[src/rtl/lcd_timing_pattern_gen.sv]
// lcd_timing_pattern_gen: parallel-RGB TFT timing generator with built-in test patterns.
// Ports: iCLK pixel clock, iRST async active-high reset, iMODE pattern select (frame-synchronous),
// iSOLID_RGB solid colour, iEXT_RGB external pixel; oREQ/oX/oY unregistered next-pixel request,
// oHD/oVD/oDEN/oLCD_* registered panel outputs, oFRAME_START/oFRAME_CNT frame marker and count.
module lcd_timing_pattern_gen #(
  parameter int H_ACTIVE = 480,
  parameter int H_FRONT  = 2,
  parameter int H_SYNC   = 41,
  parameter int H_BACK   = 2,
  parameter int V_ACTIVE = 272,
  parameter int V_FRONT  = 2,
  parameter int V_SYNC   = 10,
  parameter int V_BACK   = 2,
  parameter bit HS_POL   = 1'b0,
  parameter bit VS_POL   = 1'b0,
  parameter int DW       = 8
) (
  input  logic            iCLK,
  input  logic            iRST,
  input  logic [2:0]      iMODE,
  input  logic [3*DW-1:0] iSOLID_RGB,
  input  logic [3*DW-1:0] iEXT_RGB,
  output logic            oREQ,
  output logic [10:0]     oX,
  output logic [9:0]      oY,
  output logic            oHD,
  output logic            oVD,
  output logic            oDEN,
  output logic [DW-1:0]   oLCD_R,
  output logic [DW-1:0]   oLCD_G,
  output logic [DW-1:0]   oLCD_B,
  output logic            oFRAME_START,
  output logic [15:0]     oFRAME_CNT
);
  localparam int H_TOTAL = H_SYNC + H_BACK + H_ACTIVE + H_FRONT;
  localparam int V_TOTAL = V_SYNC + V_BACK + V_ACTIVE + V_FRONT;
  localparam logic [10:0] HS  = 11'(H_SYNC);
  localparam logic [10:0] HSB = 11'(H_SYNC + H_BACK);
  localparam logic [10:0] HAE = 11'(H_SYNC + H_BACK + H_ACTIVE);
  localparam logic [10:0] HL  = 11'(H_TOTAL - 1);
  localparam logic [9:0]  VS  = 10'(V_SYNC);
  localparam logic [9:0]  VSB = 10'(V_SYNC + V_BACK);
  localparam logic [9:0]  VAE = 10'(V_SYNC + V_BACK + V_ACTIVE);
  localparam logic [9:0]  VL  = 10'(V_TOTAL - 1);
  localparam logic [9:0]  V1  = 10'(V_ACTIVE / 3);
  localparam logic [9:0]  V2  = 10'(2 * V_ACTIVE / 3);

  logic [10:0]     r_h;
  logic [9:0]      r_v;
  logic [2:0]      r_mode;
  logic            w_h_last, w_v_last, w_first;
  logic [2:0]      w_bar;
  logic [DW-1:0]   w_g;
  logic [3*DW-1:0] w_rgb;

  assign w_h_last = r_h == HL;
  assign w_v_last = r_v == VL;
  assign w_first  = r_h == 11'd0 && r_v == 10'd0;
  assign oREQ     = r_h >= HSB && r_h < HAE && r_v >= VSB && r_v < VAE;
  assign oX       = oREQ ? r_h - HSB : '0;
  assign oY       = oREQ ? r_v - VSB : '0;
  assign w_g      = DW'(oX);

  always_ff @(posedge iCLK or posedge iRST)
    if (iRST) begin
      r_h    <= '0;
      r_v    <= '0;
      r_mode <= '0;
    end else begin
      r_h <= w_h_last ? '0 : r_h + 11'd1;
      if (w_h_last) r_v <= w_v_last ? '0 : r_v + 10'd1;
      if (w_h_last && w_v_last) r_mode <= iMODE;
    end

  // Bar index is the last threshold k*H_ACTIVE/8 that oX has reached; colour bits then fall
  // straight out of the index: R=~k[1], G=~k[2], B=~k[0] gives white..black in bar order.
  always_comb begin
    w_bar = '0;
    for (int k = 1; k < 8; k++)
      if (oX >= 11'(k * H_ACTIVE / 8)) w_bar = 3'(k);
    w_rgb = !oREQ           ? '0 :
            r_mode == 3'd0  ? {3{w_g}} :
            r_mode == 3'd1  ? (oY < V1 ? {w_g, {2*DW{1'b0}}} :
                               oY < V2 ? {{DW{1'b0}}, w_g, {DW{1'b0}}} : {{2*DW{1'b0}}, w_g}) :
            r_mode == 3'd2  ? {{DW{~w_bar[1]}}, {DW{~w_bar[2]}}, {DW{~w_bar[0]}}} :
            r_mode == 3'd3  ? {3*DW{oX[4] ^ oY[4]}} :
            r_mode == 3'd4  ? iSOLID_RGB :
            r_mode == 3'd5  ? iEXT_RGB : '0;
  end

  always_ff @(posedge iCLK or posedge iRST)
    if (iRST) begin
      oHD                      <= ~HS_POL;
      oVD                      <= ~VS_POL;
      oDEN                     <= 1'b0;
      {oLCD_R, oLCD_G, oLCD_B} <= '0;
      oFRAME_START             <= 1'b0;
      oFRAME_CNT               <= '0;
    end else begin
      oHD                      <= r_h < HS ? HS_POL : ~HS_POL;
      oVD                      <= r_v < VS ? VS_POL : ~VS_POL;
      oDEN                     <= oREQ;
      {oLCD_R, oLCD_G, oLCD_B} <= w_rgb;
      oFRAME_START             <= w_first;
      if (w_first) oFRAME_CNT <= oFRAME_CNT + 16'd1;
    end
endmodule

[config.mk]
export PLATFORM = ihp-sg13g2
export DESIGN_NAME = lcd_timing_pattern_gen
export DESIGN_NICKNAME = d
export VERILOG_FILES = /design/src/rtl/lcd_timing_pattern_gen.sv
export SDC_FILE = /design/constraint.sdc
export NUM_CORES = 1
export LEC_CHECK = 0
export ABC_AREA = 1
export BUFFER_PORTS_ARGS = -buffer_cell sg13g2_buf_1
export CAP_MARGIN = 20
export CORE_MARGIN = 24
export CORE_UTILIZATION = 35
export CTS_BUF_LIST = sg13g2_buf_8
export DETAILED_ROUTE_END_ITERATION = 10
export HOLD_SLACK_MARGIN = 0.05
export PLACE_DENSITY = 0.54
export SYNTH_ARGS = -nofsm -noshare
export SYNTH_HDL_FRONTEND = slang
export SYNTH_SLANG_ARGS = --single-unit
[constraint.sdc]
create_clock -name iCLK -period 1.95 [get_ports iCLK]
set_input_delay 0.39 -clock iCLK [delete_from_list [all_inputs] [get_ports iCLK]]
set_output_delay 0.39 -clock iCLK [all_outputs]
set_load 0.1 [all_outputs]
==> impl_metrics.tcl, run 1 <==
set metrics [dict create \
    r2r_slack_ns 0.14 \
    seq_area_frac_synth_pct 44.5 \
    critPathLaunchType "flop" \
    utilization_pct 44.1 \
    cts_tree "built" \
    ys_top_cells_by_area "dfrbpq_1 (45%), nand2_1 (6.8%), nor2_1 (4.9%), inv_1 (4.2%), xnor2_1 (4.1%)" \
    synth.top_cells.by_count "nand2_1 (70), dfrbpq_1 (68), inv_1 (58), nor2_1 (50), a21oi_1 (27)" \
    post-route-period-util_pct 94.4 \
    portBuffers 115 \
    routed_wl_microns 18900 \
    power.switching_mw 0.468 \
    powerDensity_nw_per_um2 325 \
    slew_headroom_pct 82.7 \
    initial_utilization_pct 35.7 \
    crit_chain "nor2_1 > nand2_1 > nor2_2 > nand2_2 > nand2_2 > nand3_1 > buf_4 > a21oi_2 > buf_1 > buf_8" \
    path_class "flop to output pin" \
    min_period_ns 1.84 \
    slowest_delay_ns 0.23 \
    slew_viol_final 0 \
    tightestPinTransition_ns 0.434 \
    drtAntennaViolNets 0 \
    intPower_mw 2.54 \
    grt_pass1_wl_microns 27800 \
    avgSynthCellArea_sq_um 14.5 \
    clk_path_buf_depth 2 \
    grt_pass1_vias 4060 \
    postCtsHoldBufs 0 \
    switching_share_pct 15.6 \
    syn-cell-area_sq_um 7480 \
    fin_cells 695 \
    critPathArrivalTime_ns 1.45 \
    slowest_stage "dfrbpq_1" \
    grt_overflow_total 0 \
    vias 4015 \
    drv_cap 0 \
    violations "max-fanout violations" \
    fillers 1329 \
    placed_cells 656 \
    grt_max_degree 17 \
    hold_viol_final 0 \
    drt-wirelength-per-cell_microns 27.1 \
    crit_top_cell "nand2_2" \
    max_freq_ghz 0.544 \
    seq_power_share_pct 61.9 \
    combPwrFrac_pct 2.1 \
    die_area_sq_um 37700 \
    layout.nets 738 \
    worst-path-buf-inv 3 \
    n_antenna_cell 0 \
    status "finished, violations left" \
    synth_most_common_cell "nand2_1" \
    p_leak_nw 775 \
    cts_root_buf "buf_8" \
    drv_fanout 1 \
    rows 38 \
    dpl.hpwl_microns 15500 \
    pwr-share-clk_pct 35.9 \
    cp.required_ns 1.56 \
    dr.pass1.iters 4 \
    yosys.area.top_type_share_pct 44.5 \
    final_layout_size_suffix_gt1_share_pct 16.8 \
    cts_buffers 17 \
    crit_family "simple AND/OR/NAND/NOR gates" \
    synth.distinct_cells 32 \
    wl_metal4_microns 671 \
    die_h_microns 194 \
    h-tree-depth 4 \
    antenna_found_initial 0 \
    clock_skew_ns 0.00482 \
    grt.total_usage_pct 6.63 \
    synth-main-ff-cell "dfrbpq_1" \
    ioPinCount 119 \
    clock_latency_ns 0.23 \
    finalSetupViolations 0 \
    first_iter_violations 244 \
    ys_ff_latch 68 \
    wl_metal3_microns 8660 \
    hold_path_class "flop to flop" \
    wl_metal2_microns 9500 \
    clock-sinks 68 \
    avgViaCountPerCell 5.78 \
    crit_fanout 6 \
    area_growth_pct 23.6 \
    drc 0 \
    yosys_warnings 1 \
    core-area_sq_um 21000 \
    fp.dieW_microns 194 \
    finalPower_mw 3.01 \
    vdd_drop_max_mv 19.4 \
    finalSetupTns_ns 0 \
    syn_inst 517 \
    n_tap_cell 0 \
    yosysTopAreaCell "dfrbpq_1" \
    clk_pin_slew_ns 0.03 \
    gp_congestion 0.543 \
    end_kind "output pin" \
    holdWs_ns 0.276 \
]
power groups by stage:
stage	Combinational [mW]	Clock (mW)	Sequential [mW]
final	0.0647	1.08	1.86
after CTS	0.0651	1.10	1.86
after global placement	0.0641	0	1.88
after global routing	0.0701	1.17	1.86
after floorplan	0.0301	0	1.88
after detailed placement	0.0647	0	1.88
registers in the layout, indices dropped and copies added, names as in the netlist:
register / flops
oLCD_B: 8
oDEN: 1
r_mode: 3
oFRAME_START: 1
r_h: 11
oLCD_R: 8
r_v: 10
oLCD_G: 8
oVD: 1
oHD: 1
oFRAME_CNT: 16
worst register-to-register path: cells and delay by family, from the launching register on:
family / cells / stage delay, ns
buffers and inverters: 2 / 0.25
AOI/OAI and AO/OA: 1 / 0.05
and+or+nand+nor: 17 / 1.15
DFF: 1 / 0.23
through the flow:
step           setup WS (ns)  area, sq um
3_3_place_gp          0.0753         8640
5_1_grt             -0.00926         9250
6_report               0.110         9250
3_5_place_dp          0.0926         8640
2_1_floorplan         -0.149         7510
4_1_cts               0.0340         9120
repair_timing:
item	in CTS	in global routing
resized for setup	4	12
pin swaps	0	6
setup endpoints to repair	3	30
hold endpoints to repair	0	0
gates cloned	0	0
setup buffers	0	10
worst paths after layout:
| check | startpoint | to | cells past startpoint |
|---|---|---|---|
| max | r_v[5]$_DFFE_PP0P_ | oX[8] | 10 |
| min | oFRAME_CNT[15]$_DFFE_PP0P_ | oFRAME_CNT[15]$_DFFE_PP0P_ | 1 |
| max reg2reg | r_v[5]$_DFFE_PP0P_ | oLCD_B[0]$_DFF_PP0_ | 20 |
| min reg2reg | oFRAME_CNT[15]$_DFFE_PP0P_ | oFRAME_CNT[15]$_DFFE_PP0P_ | 1 |
| max in group asynchronous | iRST | r_v[7]$_DFFE_PP0P_ | 4 |
| min in group asynchronous | iRST | oLCD_G[1]$_DFF_PP0_ | 3 |
per-layer routing:
layer | track usage (%) | part of all wire (%) | vias up
Metal2 | 15.8 | 50 | 1818
Metal5 | 0 | 0.17 | -
Metal1 | - | - | 2078
Metal3 | 11.2 | 46 | 114
Metal4 | 0.0480 | 3.6 | 5
kinds of logic after synthesis:
logic type | count (synthesis) | share of synthesized area, %
simple gates | 259 | 30.7
buf+inv | 84 | 8.17
compound gates | 77 | 11.1
flops | 68 | 44.5
xor+xnor | 28 | 5.43
other cells | 1 | 0.0970
cells in the final DEF (no fill, tap or decap), drive strengths merged:
| cell | synthesis | layout |
|---|---|---|
| nor4 | 8 | 8 |
| nor2b | 25 | 25 |
| inv | 63 | 75 |
| and2 | 2 | 2 |
| buf | 21 | 185 |
| nor3 | 25 | 25 |
| o21ai | 12 | 12 |
| xnor2 | 21 | 21 |
| tielo | 1 | 3 |
| nor2 | 63 | 63 |
| dfrbpq | 68 | 68 |
| a22oi | 19 | 19 |
| xor2 | 7 | 7 |
| nand4 | 5 | 5 |
| nand2 | 92 | 92 |
| nand2b | 7 | 7 |
| a21o | 2 | 2 |
| a221oi | 2 | 2 |
| nand3 | 20 | 20 |
| and3 | 12 | 12 |
| a21oi | 42 | 42 |
cell type report:
class | instances | area [sq um] | area share, %
timing repair buffer | 168 | 1500 | 16.2
sequential | 68 | 3340 | 36.1
tie | 3 | 21.8 | 0.235
clock inverter | 12 | 65.3 | 0.706
clock buffer | 17 | 401 | 4.34
multi-input combinational | 364 | 3560 | 38.5
inverter | 63 | 357 | 3.86
No activity file was read; power rests on OpenSTA's default activity.
==> inputs of run 2 (changes only) <==
--- a/config.mk
+++ b/config.mk
@@ -14,6 +14,7 @@
 export DETAILED_ROUTE_END_ITERATION = 10
 export HOLD_SLACK_MARGIN = 0.05
 export PLACE_DENSITY = 0.54
+export REMOVE_ABC_BUFFERS = 1
 export SYNTH_ARGS = -nofsm -noshare
 export SYNTH_HDL_FRONTEND = slang
 export SYNTH_SLANG_ARGS = --single-unit
==> run 2 against run 1 <==
- sequential power is essentially flat
- the flow still finishes with violations (max-fanout violations)
- power rose by 0.35%
- count of clock-buffer cells in the layout stayed put
- worst hold slack worse by 0.00096 ns
- via count shrank 0.17%
- largest cell class unchanged
- largest power group unchanged
==> impl_metrics.tcl, run 2 (same netlist as run 1, synthesis figures left out) <==
set metrics [dict create \
    p_leak_nw 773 \
    pre_cts_ws_ns -0.0117 \
    core-area_sq_um 21000 \
    drc 0 \
    final_layout_size_suffix_gt1_share_pct 16.9 \
    ioPinCount 119 \
    post-route-period-util_pct 94.5 \
    path_class "flop to output pin" \
    clock_latency_ns 0.23 \
    r2r_slack_ns 0.16 \
    rows 38 \
    min_from "oFRAME_CNT[15]$_DFFE_PP0P_" \
    antenna_found_initial 0 \
    n_antenna_cell 0 \
    wl_metal3_microns 8570 \
    min_period_ns 1.84 \
    drtAntennaViolNets 0 \
    min_to "oFRAME_CNT[15]$_DFFE_PP0P_" \
    rr_startpoint "r_h[6]$_DFF_PP0_" \
    layout.nets 746 \
    h-tree-depth 4 \
    first_iter_violations 189 \
    reg2reg_depth 19 \
    layout_commonest_cell "buf_1" \
    grt_pass1_vias 4126 \
    gp_congestion 0.532 \
    cts_buffers 17 \
    cp.depth 10 \
    status "finished, violations left" \
    portBuffers 115 \
    drt-wirelength-per-cell_microns 26.3 \
    area_growth_pct 24.7 \
    clock_skew_ns 0.00864 \
    critPathLaunchType "flop" \
    mostFrequentLayoutCells "buf_1 (146), inv_1 (70), nand2_1 (69)" \
    routed_wl_microns 18500 \
    dpl.hpwl_microns 15400 \
    cts_tree "built" \
    grt_pass1_wl_microns 27900 \
    end_kind "output pin" \
    fillers 1305 \
    finalSetupTns_ns 0 \
    wl_metal2_microns 9510 \
    n_tap_cell 0 \
    slew_viol_final 0 \
    rsz0062_at_grt "false" \
    hold_path_class "flop to flop" \
    clk_pin_slew_ns 0.03 \
    worst-path-buf-inv 3 \
    crit_chain "nor2_2 > nand2_2 > nor2_2 > nand2_2 > nand2_2 > nand3_1 > buf_4 > buf_1 > nor2_2 > buf_8" \
    slowest_delay_ns 0.23 \
    holdPathStages 1 \
    fin_ws_ns 0.106 \
    fp.dieW_microns 194 \
    die_h_microns 194 \
    hold_viol_final 0 \
    grt.total_usage_pct 6.55 \
    crit_fanout 8 \
    finalSetupViolations 0 \
    largest_register "oFRAME_CNT" \
    place_area_sq_um 8650 \
    vdd_drop_max_mv 12.7 \
    critPathArrivalTime_ns 1.45 \
    placed_cells 657 \
    vias 4008 \
    initial_utilization_pct 35.7 \
    powerDensity_nw_per_um2 324 \
    largest_registers "oFRAME_CNT (16), r_h (11), r_v (10)" \
    grt_max_degree 17 \
    largest_reg_flops 16 \
    dr.pass1.iters 4 \
    wl_metal4_microns 423 \
    tightestPinTransition_ns 0.558 \
    clk_path_buf_depth 2 \
    drv_cap 0 \
    drv_fanout 1 \
    die_area_sq_um 37700 \
    utilization_pct 44.5 \
    clock-sinks 68 \
    crit_family "simple AND/OR/NAND/NOR gates" \
    slowest_stage "dfrbpq_1" \
    fin_cells 703 \
    violations "max-fanout violations" \
    avgViaCountPerCell 5.70 \
    cts_root_buf "buf_8" \
    slew_headroom_pct 77.8 \
    final_cell_area_sq_um 9330 \
    grt_overflow_total 0 \
    max_freq_ghz 0.542 \
    postCtsHoldBufs 0 \
    cp.required_ns 1.56 \
    r2r-end "oLCD_B[4]$_DFF_PP0_" \
]
==> run 2: cell types whose count changed in the layout (fill, tap and decap cells not counted), moves of 2 or more <==
cell and change:
buf_1 +5, nor4_1 -3, buf_2 +3, nor4_2 +3, nor2_1 +2, nor2_2 -2
==> run 2: where the power goes <==
group	total (mW)	switching (mW)	internal (mW)
clock network	1.09	0.438	0.652
registers	1.86	0	1.86
logic	0.0643	0.0393	0.0250
total	3.02	0.477	2.54
==> run 2: worst max path at each step <==
| stage | from | end | slack [ns] |
|---|---|---|---|
| final | r_h[6]$_DFF_PP0_ | oX[0] | 0.11 |
| after global placement | r_h[4]$_DFF_PP0_ | oLCD_B[3]$_DFF_PP0_ | 0.09 |
| after floorplan | r_h[4]$_DFF_PP0_ | oLCD_G[1]$_DFF_PP0_ | -1.57 |
| after detailed placement | r_h[6]$_DFF_PP0_ | oLCD_R[4]$_DFF_PP0_ | -0.01 |
| after CTS | r_h[6]$_DFF_PP0_ | oX[4] | 0.003 |
| after global routing | r_v[3]$_DFFE_PP0P_ | oX[0] | 0.001 |
==> run 2: area by class of cell <==
cell class	instances	area (sq um)	share of cell area [%]
Sequential cell	68	3340	35.8
Clock buffer	17	401	4.30
Clock inverter	12	65.3	0.700
Multi-Input combinational cell	364	3590	38.4
Inverter	63	356	3.81
Timing Repair Buffer	176	1570	16.8
Tie cell	3	21.8	0.233
==> run 2: per-stage QoR <==
step | hold slack, ns | total power, mW
2_1_floorplan | 0.266 | 1.91
3_3_place_gp | 0.271 | 1.94
3_5_place_dp | 0.270 | 1.95
4_1_cts | 0.278 | 3.04
5_1_grt | 0.298 | 3.10
6_report | 0.275 | 3.02
==> run 2: timing repair <==
| action | 4_1_cts | 5_1_grt |
|---|---|---|
| gates cloned | 0 | 0 |
| setup buffers | 0 | 17 |
| gates resized for setup | 2 | 15 |
| pin swaps | 1 | 6 |
| endpoints found under the setup margin | 15 | 36 |
==> run 2: layer usage <==
layer / track usage, % / part of all wire (%) / vias to the layer above
Metal4: 0.0480 / 2.3 / 0
Metal3: 11.0 / 46 / 72
Metal2: 15.7 / 51 / 1839
Metal1: - / - / 2097
Metal5: 0 / 0 / -
==> inputs of run 3 (changes only) <==
--- a/config.mk
+++ b/config.mk
@@ -12,8 +12,7 @@
 export CORE_UTILIZATION = 35
 export CTS_BUF_LIST = sg13g2_buf_8
 export DETAILED_ROUTE_END_ITERATION = 10
-export HOLD_SLACK_MARGIN = 0.05
-export PLACE_DENSITY = 0.54
+export PLACE_DENSITY = 0.65
 export REMOVE_ABC_BUFFERS = 1
 export SYNTH_ARGS = -nofsm -noshare
 export SYNTH_HDL_FRONTEND = slang
==> run 3 against run 2 <==
- critical path type unchanged
- global-route usage about the same
- register-to-register slack worse by 0.06 ns
- the flow still finishes with violations (max-fanout violations)
- first-iteration DRC count up 35%
- wire length up 1.6%
- final cell count up 0.43%
- die area unchanged
- clock power about the same
- worst hold slack worse by 0.00054 ns
==> impl_metrics.tcl, run 3 (same netlist as run 1, synthesis figures left out) <==
set metrics [dict create \
    largest_registers "oFRAME_CNT (16), r_h (11), r_v (10)" \
    wl_metal3_microns 8320 \
    vdd_drop_max_mv 8.57 \
    holdWs_ns 0.275 \
    end_kind "output pin" \
    largest_register "oFRAME_CNT" \
    postCtsHoldBufs 0 \
    gp_congestion 0.535 \
    grt.total_usage_pct 6.52 \
    violations "max-fanout violations" \
    final_layout_size_suffix_gt1_share_pct 17.4 \
    grt_max_degree 17 \
    drtAntennaViolNets 0 \
    grt_overflow_total 0 \
    grt-busiest-layer "Metal2" \
    first_iter_violations 256 \
    gr-usage-metal2_pct 16.4 \
    p_leak_nw 765 \
    finalSetupViolations 0 \
    routed_wl_microns 18800 \
    wl_metal4_microns 776 \
    avgViaCountPerCell 5.91 \
    drv_cap 0 \
    slowest_stage "dfrbpq_1" \
    tightestPinTransition_ns 0.509 \
    portBuffers 115 \
    worst-path-buf-inv 4 \
    grt_pass1_wl_microns 27500 \
    wl_metal2_microns 9690 \
    fp.dieW_microns 194 \
    mostFrequentLayoutCells "buf_1 (151), inv_1 (70), nand2_1 (68)" \
    use_metal4_pct 0.204 \
    antenna_found_initial 0 \
    n_tap_cell 0 \
    status "finished, violations left" \
    n_antenna_cell 0 \
    area_growth_pct 25.5 \
    utilization_pct 44.8 \
    clk_pin_slew_ns 0.03 \
    clock-sinks 68 \
    cts_root_buf "buf_8" \
    layout.nets 749 \
    rows 38 \
    die_area_sq_um 37700 \
    clock_skew_ns 0.00757 \
    drv_fanout 1 \
    path_class "flop to output pin" \
    powerDensity_nw_per_um2 319 \
    core-area_sq_um 21000 \
    layout_commonest_cell "buf_1" \
    hold_path_class "flop to flop" \
    cp.required_ns 1.56 \
    clock_latency_ns 0.23 \
    initial_utilization_pct 35.7 \
    ioPinCount 119 \
    final_cell_area_sq_um 9390 \
    slowest_delay_ns 0.23 \
    crit_fanout 8 \
    hold_viol_final 0 \
    largest_reg_flops 16 \
    fillers 1313 \
    slew_viol_final 0 \
    crit_chain "nor2_1 > nand2_1 > nor2_2 > nand2_2 > nand2_2 > nand3_1 > buf_4 > buf_4 > nor2_2 > buf_1 > buf_8" \
    die_h_microns 194 \
    finalPower_mw 2.99 \
    h-tree-depth 4 \
    dr.pass1.iters 4 \
    cts_tree "built" \
    cts_buffers 17 \
    place_area_sq_um 8620 \
    vias 4171 \
    clk_path_buf_depth 2 \
    critPathLaunchType "flop" \
    slew_headroom_pct 79.7 \
    drt-wirelength-per-cell_microns 26.6 \
    grt_pass1_vias 4108 \
    grt_use_metal3_pct 10.2 \
    critPathArrivalTime_ns 1.50 \
    crit_family "simple AND/OR/NAND/NOR gates" \
    max_freq_ghz 0.528 \
    drc 0 \
    post-route-period-util_pct 97.1 \
    rsz0062_at_grt "true" \
    dpl.hpwl_microns 15400 \
    min_period_ns 1.89 \
]
run 3: area by class of cell:
| cell class | instances | area (sq um) | share of cell area [%] |
|---|---|---|---|
| Multi-Input combinational cell | 364 | 3620 | 38.5 |
| Inverter | 63 | 356 | 3.79 |
| Tie cell | 3 | 21.8 | 0.232 |
| Sequential cell | 68 | 3340 | 35.6 |
| Clock buffer | 17 | 401 | 4.27 |
| Timing Repair Buffer | 179 | 1590 | 16.9 |
| Clock inverter | 12 | 65.3 | 0.696 |
run 3: path summary, 6_finish.rpt:
path | from | endpoint | slack (ns) | depth (start not counted)
hold reg to reg | oFRAME_CNT[15]$_DFFE_PP0P_ | oFRAME_CNT[15]$_DFFE_PP0P_ | 0.27 | 1
max in group asynchronous | iRST | r_v[4]$_DFFE_PP0P_ | 0.93 | 4
setup / recovery | r_v[5]$_DFFE_PP0P_ | oX[5] | 0.06 | 11
min in group asynchronous | iRST | oFRAME_CNT[12]$_DFFE_PP0P_ | 0.49 | 2
hold / removal | oFRAME_CNT[15]$_DFFE_PP0P_ | oFRAME_CNT[15]$_DFFE_PP0P_ | 0.27 | 1
setup reg to reg | r_v[5]$_DFFE_PP0P_ | oLCD_B[5]$_DFF_PP0_ | 0.10 | 21
run 3: per-stage QoR:
step	setup slack (ns)	cells	setup TNS [ns]
6_report	0.0570	706	0
5_1_grt	-0.0490	706	-0.355
4_1_cts	0.0117	690	0
3_5_place_dp	-0.0345	659	-0.183
3_3_place_gp	-0.00166	659	-0.00251
2_1_floorplan	-1.57	498	-49.60
run 3: layer usage:
| metal | share of wire, % | vias to the layer above |
|---|---|---|
| Metal1 | - | 2098 |
| Metal2 | 52 | 1922 |
| Metal3 | 44 | 148 |
| Metal4 | 4.1 | 3 |
| Metal5 | 0.064 | - |
run 3: power breakdown:
part | switching (mW) | total [mW] | internal (mW)
clock network | 0.414 | 1.07 | 0.652
registers | 0 | 1.86 | 1.86
logic | 0.0389 | 0.0632 | 0.0242
total | 0.453 | 2.99 | 2.54
run 3: timing repair:
item / in CTS / in global routing
pin swaps: 0 / 7
setup buffers: 2 / 16
endpoints found under the setup margin: 17 / 40
gates resized for setup: 4 / 22
